## src/rtl/equiv_pkg.sv

```systemverilog
// Shared types and constants for the expression equivalence sweep checker.
package equiv_pkg;

  localparam int unsigned SETTLE_MAX = 15;
  localparam int unsigned SETTLE_W   = 4;

  typedef enum logic [1:0] {
    ST_IDLE   = 2'd0,
    ST_DRIVE  = 2'd1,
    ST_SAMPLE = 2'd2,
    ST_DONE   = 2'd3
  } state_e;

endpackage

```

## src/rtl/settle_timer.sv

```systemverilog
// Loadable down-counter that holds each test vector for a programmable number of cycles.
module settle_timer
  import equiv_pkg::*;
#(
  parameter int unsigned W = SETTLE_W
) (
  input  logic         clk,
  input  logic         rst_n,
  input  logic         load,
  input  logic [W-1:0] load_val,
  input  logic         tick,
  output logic         zero_c
);

  logic [W-1:0] count_q;

  always_ff @(posedge clk or negedge rst_n) begin
    if (!rst_n) begin
      count_q <= '0;
    end else if (load) begin
      count_q <= load_val;
    end else if (tick && (count_q != '0)) begin
      count_q <= count_q - W'(1);
    end
  end

  assign zero_c = (count_q == '0);

endmodule

```

## config.mk

```make
export PLATFORM = asap7
export DESIGN_NAME = settle_timer
export DESIGN_NICKNAME = d
export VERILOG_FILES = /design/src/rtl/equiv_pkg.sv /design/src/rtl/settle_timer.sv
export SDC_FILE = /design/constraint.sdc
export NUM_CORES = 1
export LEC_CHECK = 0
export BUFFER_PORTS_ARGS = -buffer_cell BUFx2_ASAP7_75t_R
export CORE_AREA = 1 1 5.1 5.3
export CORNER = BC
export DETAILED_ROUTE_END_ITERATION = 16
export DIE_AREA = 0 0 6.1 6.3
export SKIP_CTS_REPAIR_TIMING = 1
export SYNTH_ARGS = -nofsm -noshare
export SYNTH_HDL_FRONTEND = slang
export SYNTH_SLANG_ARGS = --single-unit
export TNS_END_PERCENT = 1
```

## constraint.sdc

```tcl
# times in ps, capacitances in fF
create_clock -name clk -period 190 [get_ports clk]
set_clock_uncertainty 20 [all_clocks]
set_input_delay 19 -clock clk [delete_from_list [all_inputs] [get_ports clk]]
set_output_delay 19 -clock clk [all_outputs]
set_load 3 [all_outputs]
```

==> results of run 1 <==
==> area by class of cell <==
cell class | instances | area, sq um | share of cell area, %
clock buffers | 3 | 0.219 | 3.55
multi-input cells | 16 | 1.92 | 31.3
inverters | 4 | 0.190 | 3.08
repair buffers | 17 | 1.25 | 20.4
tie cells | 4 | 0.175 | 2.84
flip-flops and latches | 4 | 1.52 | 24.6
well taps | 30 | 0.875 | 14.2
==> how the worst min path moves through the flow <==
stage | start | end | slack, ps | cells past startpoint
after floorplan | rst_n | count_q[0] | -18 | 0
after global placement | rst_n | count_q[0] | -4 | 1
after detailed placement | rst_n | count_q[2] | -4 | 1
after CTS | rst_n | count_q[1] | -32 | 1
after global routing | tick | count_q[0] | 0.9 | 3
final | tick | count_q[0] | 1 | 3
==> placed cells by master (no fill, tap or decap) <==
cell and count:
BUFx2 19, DFFASRHQNx1 4, TIEHIx1 4, AND3x1 3, INVx1 3, AND4x2 2, NOR2x1 2, OR2x2 2
OA31x2 2, AOI211x1 1, AO21x1 1, NAND2x1 1, AOI21x1 1, INVx2 1, AO222x2 1, BUFx3 1
==> routing by layer <==
layer,up-vias,global-route usage [%],share of wire (%)
M7,-,0,0
M6,0,0,0
M5,0,1.96,7.0
M4,5,2.06,13
M3,13,3.82,44
M2,159,4.63,35
M1,131,-,-
==> kinds of logic (layout without fill, tap and decap cells) <==
logic type | Yosys count | after routing | share of synthesized area, %
buffers and inverters | 5 | 24 | 7.00
other | 1 | 4 | 1.17
AND/OR/NAND/NOR | 10 | 10 | 24.9
flip-flops | 4 | 4 | 40.5
AO/OA/AOI/OAI | 6 | 6 | 26.5
==> power breakdown <==
part | switching (mW) | total (mW) | internal [mW]
clock | 0.0121 | 0.0328 | 0.0207
sequential | 0.00516 | 0.0357 | 0.0306
combinational | 0.0113 | 0.0268 | 0.0155
total | 0.0286 | 0.0953 | 0.0668
==> critical path, delay by kind of cell, from the launching register on <==
family                 cells  cell delay (ps)
buffers and inverters      1               18
flip-flops                 1               54
AND/OR/NAND/NOR            1               32
==> metrics by stage <==
stage          util [%]  power (mW)
2_1_floorplan         -      0.0516
3_3_place_gp       32.6      0.0588
3_5_place_dp       32.6      0.0587
4_1_cts            34.0      0.0914
5_1_grt            37.5      0.0989
6_report           37.5      0.0953
==> impl_metrics.ini, run 1 <==
[clock_network]
clkSlewWorstSetupHoldPaths_ps = 7
cts.sinks = 4
clk_latency_ps = 25
cts_inserted_buffers = 3
cts_tree = built
htreeDepth = 1
cts_root_buf = BUFx2
cts_buffer_depth = 2

[timing]
setup-tns-final_ps = 0
setup_viol = 0
fin_ws_ps = 21.1
timing.final.hold_violations = 0
finalCriticalPeriod_ps = 169
slew_headroom_pct = 87.0
fin_crit_sh_pct = 88.9
holdWs_ps = 1.02
rsz0062_at_grt = false
slew_violations = 0
worst_pin_slew_ps = 41.7
max_clock_freq_ghz = 5.92

[global_route]
grt_pass1_wl_um = 111
grt_pass1_vias = 295
gr-total-overflow = 0
grt_usage_pct = 2.46
grt_max_degree = 8

[setup_path]
cp.required_ps = 151
rrSetupSlack_ps = 38
path_cells = AND4x2, BUFx2
cp-end-kind = output port
worst_setup_path_start_kind = register
r2r_start = count_q[1]
reg2reg_to = count_q[2]
cp-endpoint = zero_c
crit_fanout = 5
crit_slowest_cell = DFFASRHQNx1
reg2reg_depth = 3
max_stage_delay_ps = 54
startpoint = count_q[2]
crit_type = reg -> out
cp.arrival_ps = 130

[floorplanning]
initial_utilization_pct = 22.8
dieArea_sq_um = 38.4
rows = 15
die_h_um = 6.30
core_area_sq_um = 16.4
die_x_um = 6.10
io-pin-count = 9

[layout]
drive_gt1_share_pct = 58.3
largestRegisters = count_q (4)
stdcell_count = 78
area_growth_pct = 64.2
fin_area_sq_um = 6.15
num-fill-cells = 93
largest_reg_flops = 4
diodes = 0
nNetsFinal = 58
largest_register = count_q

[place]
place_ws_ps = 39.2
port_buffers = 8
dp_cells = 67
hpwlAfterDp_um = 54.6
place.gp.congestion = 0.457
post_dp_cell_area_sq_um = 5.35

[run]
maxCapViolations = 0

[yosys]
synth.avg_cell_area_sq_um = 0.144
synth_area_sq_um = 3.75
synth_top_area_share_pct = 40.5
ys_seq_area_share_pct = 40.5
ys_warn_count = 1
synth_common_cells = 4 x DFFASRHQNx1, 3 x AND3x1, 3 x INVx1
ys_ff_latch = 4
synth_cells = 26
yosys-top-cells-area = DFFASRHQNx1 40%, OA31x2 12%, AND3x1 7.0%
yosysMostFrequentCell = DFFASRHQNx1
synth_cell_types = 15
synthFlopType = DFFASRHQNx1
async_flop_share_pct = 100
yosysTopAreaCell = DFFASRHQNx1

[routing]
m3WireLength_um = 31
drtAntennaViolNets = 0
route.vias.total = 308
m2_length_um = 25
dr.pass1.iters = 2
wl_per_cell_um = 0.910
first_iter_violations = 5
drc = 0
wl_m4_um = 9
finalWirelength_um = 71
viasPerCell = 3.95

[outcome]
status = finished clean

[pwr]
leakage_nw = 2.60
power_density_nw_per_um2 = 15500
vdd_drop_max_uv = 2710

[worst_hold_path]
hold_path.class = in -> reg
(Power assumes the default switching activity.)
==> inputs of run 2 (changes only) <==
--- a/config.mk
+++ b/config.mk
@@ -5,11 +5,12 @@
 export SDC_FILE = /design/constraint.sdc
 export NUM_CORES = 1
 export LEC_CHECK = 0
-export BUFFER_PORTS_ARGS = -buffer_cell BUFx2_ASAP7_75t_R
+export BUFFER_PORTS_ARGS = -buffer_cell BUFx4_ASAP7_75t_R
 export CORE_AREA = 1 1 5.1 5.3
 export CORNER = BC
 export DETAILED_ROUTE_END_ITERATION = 16
 export DIE_AREA = 0 0 6.1 6.3
+export PLACE_DENSITY = 0.51
 export SKIP_CTS_REPAIR_TIMING = 1
 export SYNTH_ARGS = -nofsm -noshare
 export SYNTH_HDL_FRONTEND = slang
==> impl_metrics.ini, run 2 (synthesized netlist as in run 1, its figures left out) <==
[setup_path]
cp-end-kind = output port
worst_setup_path_start_kind = register
path_cells = AND4x2, BUFx4
crit_slowest_cell = DFFASRHQNx1
cp.arrival_ps = 134
crit_fanout = 5
crit_type = reg -> out
max_stage_delay_ps = 54
cp.required_ps = 151

[timing]
finalCriticalPeriod_ps = 173
fin_crit_sh_pct = 90.9
setup-tns-final_ps = 0
worst_pin_slew_ps = 42.1
max_clock_freq_ghz = 5.79
rsz0062_at_grt = false
holdWs_ps = 3.00
timing.final.hold_violations = 0
slew_violations = 0
slew_headroom_pct = 86.9
setup_viol = 0
fin_ws_ps = 17.3

[layout]
diodes = 0
area_growth_pct = 68.5
largest_register = count_q
drive_gt1_share_pct = 57.4
largest_reg_flops = 4
nNetsFinal = 57
mostFrequentLayoutCells = 10 x BUFx2, 8 x BUFx4, 4 x DFFASRHQNx1, 4 x TIEHIx1
largestRegisters = count_q (4)
final_common_cell = BUFx2

[pwr]
power_density_nw_per_um2 = 15500
leakage_nw = 2.82
vdd_drop_max_uv = 3070

[routing]
m2_length_um = 23
viasPerCell = 4.06
wl_per_cell_um = 0.987
wl_m4_um = 3
drc = 0
m3WireLength_um = 38
drtAntennaViolNets = 0
route.vias.total = 313
dr.pass1.iters = 2
first_iter_violations = 5
finalWirelength_um = 76

[outcome]
status = finished clean

[global_route]
gr-total-overflow = 0
grt_pass1_vias = 352
grt_pass1_wl_um = 129
grt_max_degree = 8
grt_usage_pct = 2.93

[floorplanning]
rows = 15
core_area_sq_um = 16.4
io-pin-count = 9
initial_utilization_pct = 22.8
die_x_um = 6.10
dieArea_sq_um = 38.4
die_h_um = 6.30

[clock_network]
cts_tree = built
cts_root_buf = BUFx2
htreeDepth = 1
clkSlewWorstSetupHoldPaths_ps = 7
cts_buffer_depth = 2
cts_inserted_buffers = 3
clk_latency_ps = 25
cts.sinks = 4

[place]
place.gp.congestion = 0.457
port_buffers = 8
hpwlAfterDp_um = 62.9
place_ws_ps = 36.4

[worst_hold_path]
hold_path.class = in -> reg

[run]
maxCapViolations = 0
run 2: per-layer routing:
metal  share of wire [%]  track usage, %  up-vias
M3                    50            5.21       13
M7                     0               0        -
M6                     0               0        0
M2                    30            4.22      161
M4                   3.9           0.688       10
M5                    13            4.46        0
M1                     -               -      129
run 2: power breakdown:
part / internal, mW / leakage (nW) / total [mW] / switching [mW]
Sequential: 0.0306 / 0.474 / 0.0358 / 0.00528
Clock: 0.0207 / 0.130 / 0.0332 / 0.0124
Combinational: 0.0174 / 2.22 / 0.0287 / 0.0114
run 2: path summary, 6_finish.rpt:
check,startpoint,end,slack [ps],depth (start not counted)
worst max register to register,count_q[1],count_q[2],35,3
worst min register to register,count_q[1],count_q[1],42,2
worst min-delay path,tick,count_q[0],3,3
worst max-delay path,count_q[2],zero_c,17,2
min in group asynchronous,rst_n,count_q[3],7,4
max in group asynchronous,rst_n,count_q[0],132,4
run 2: cell type report:
type	instances	area, sq um
well taps	30	0.875
tie cells	4	0.175
clock buffers	3	0.219
flip-flops and latches	4	1.52
inverters	4	0.190
repair buffers	16	1.41
multi-input cells	16	1.92
fillers	87	10.1
run 2: worst max-delay path: cells and delay by family (launching register included):
kind / cells / cell delay [ps]
flops: 1 / 54
simple gates: 1 / 32
buf+inv: 1 / 21
run 2: per-stage QoR:
step / power, mW / instance area [sq um] / util (%) / std cells
floorplan: 0.0516 / 3.88 / - / 29
global placement: 0.0608 / 5.58 / 34.0 / 67
detailed placement: 0.0615 / 5.58 / 34.0 / 67
CTS: 0.0948 / 5.80 / 35.4 / 70
global route: 0.102 / 6.31 / 38.5 / 77
finish: 0.0978 / 6.31 / 38.5 / 77
==> inputs of run 3 (changes only) <==
--- a/config.mk
+++ b/config.mk
@@ -8,6 +8,7 @@
 export BUFFER_PORTS_ARGS = -buffer_cell BUFx4_ASAP7_75t_R
 export CORE_AREA = 1 1 5.1 5.3
 export CORNER = BC
+export CTS_BUF_LIST = BUFx4_ASAP7_75t_R
 export DETAILED_ROUTE_END_ITERATION = 16
 export DIE_AREA = 0 0 6.1 6.3
 export PLACE_DENSITY = 0.51
==> impl_metrics.ini, run 3 (synthesized netlist as in run 1, its figures left out) <==
[setup_path]
crit_fanout = 5
cp.required_ps = 151
crit_type = reg -> out
path_buf_inv = 1
rrSetupSlack_ps = 26
r2r_start = count_q[2]
cp_top_family = flip-flops
path_cells = AND4x2, BUFx4
cp.arrival_ps = 141
reg2reg_to = count_q[1]
max_stage_delay_ps = 54
crit_slowest_cell = DFFASRHQNx1
worst_setup_path_start_kind = register
cp-end-kind = output port
reg2reg_depth = 4

[pwr]
vdd_drop_max_uv = 3700
leakage_nw = 3.09
power_density_nw_per_um2 = 17500
p_total_mw = 0.117

[worst_hold_path]
whs_path_depth = 3
hold_path.class = in -> reg
whs_endpoint = count_q[2]
min_from = load_val[2]

[timing]
worst_pin_slew_ps = 42.5
slew_violations = 0
timing.final.hold_violations = 0
finalCriticalPeriod_ps = 180
fin_ws_ps = 9.53
setup-tns-final_ps = 0
slew_headroom_pct = 86.7
setup_viol = 0
fin_crit_sh_pct = 95.0
rsz0062_at_grt = false
max_clock_freq_ghz = 5.54

[layout]
drive_gt1_share_pct = 60.8
fin_area_sq_um = 6.69
area_growth_pct = 78.6
stdcell_count = 81
largest_reg_flops = 4
largestRegisters = count_q (4)
diodes = 0
largest_register = count_q
mostFrequentLayoutCells = 11 x BUFx4, 11 x BUFx2, 4 x DFFASRHQNx1, 4 x TIEHIx1
nNetsFinal = 61

[global_route]
grt_pass1_vias = 352
gr-total-overflow = 0
grt_max_degree = 8
grt_pass1_wl_um = 129
grt_usage_pct = 2.93

[place]
place_ws_ps = 36.4
hpwlAfterDp_um = 62.9
port_buffers = 8
dp_cells = 67
place.gp.congestion = 0.457
post_dp_cell_area_sq_um = 5.58

[routing]
wl_per_cell_um = 0.951
route.vias.total = 338
first_iter_violations = 0
finalWirelength_um = 77
dr.pass1.iters = 1
drtAntennaViolNets = 0
drc = 0
viasPerCell = 4.17

[clock_network]
cts_inserted_buffers = 3
clkSlewWorstSetupHoldPaths_ps = 7
htreeDepth = 1
cts_root_buf = BUFx4
clk_latency_ps = 33
cts.sinks = 4
cts_buffer_depth = 2
cts_tree = built

[run]
maxCapViolations = 0

[floorplanning]
die_h_um = 6.30
initial_utilization_pct = 22.8
rows = 15
die_x_um = 6.10
core_area_sq_um = 16.4
dieArea_sq_um = 38.4
io-pin-count = 9

[outcome]
status = finished clean
-- run 3: metrics by stage --
step	hold WS [ps]	util, %
floorplan	-17.9	-
global placement	-2.69	34.0
detailed placement	-2.62	34.0
CTS	-37.4	35.9
global route	1.67	40.8
finish	2.06	40.8
-- run 3: how the worst max path moves through the flow --
stage                     cells after the start  slack [ps]  startpoint         end
final                                         2          10  count_q[2]      zero_c
after global routing                          2           7  count_q[2]      zero_c
after global placement                        3          40  count_q[1]  count_q[2]
after CTS                                     2          10  count_q[2]      zero_c
after floorplan                               3          34  count_q[0]  count_q[2]
after detailed placement                      3          36  count_q[1]  count_q[2]
-- run 3: worst register-to-register path, delay by kind of cell, from the launching register on --
| family | cells | stage delay (ps) |
|---|---|---|
| DFF | 1 | 54 |
| AOI/OAI and AO/OA | 1 | 20 |
| and+or+nand+nor | 2 | 45 |
| buffers and inverters | 1 | 12 |
-- run 3: final cells by class --
cell class	count	area [sq um]
Clock buffer	3	0.306
Multi-Input combinational cell	16	1.92
Tap cell	30	0.875
Timing Repair Buffer	20	1.71
Inverter	4	0.190
Tie cell	4	0.175
Fill cell	90	9.71
Sequential cell	4	1.52
-- run 3: where the power goes --
part	switching (mW)	internal, mW	total, mW
Sequential	0.00530	0.0305	0.0358
Clock	0.0125	0.0373	0.0498
Combinational	0.0120	0.0196	0.0316
Total	0.0297	0.0874	0.117
-- run 3: layer usage --
layer  track usage (%)  part of all wire [%]  vias to the layer above  wire, um
M1                   -                     -                      137         -
M2                4.22                    30                      169        23
M3                5.21                    49                       22        38
M4               0.688                   3.9                       10         3
M5                4.46                    13                        0        10
M6                   0                     0                        0         0
M7                   0                     0                        -         0
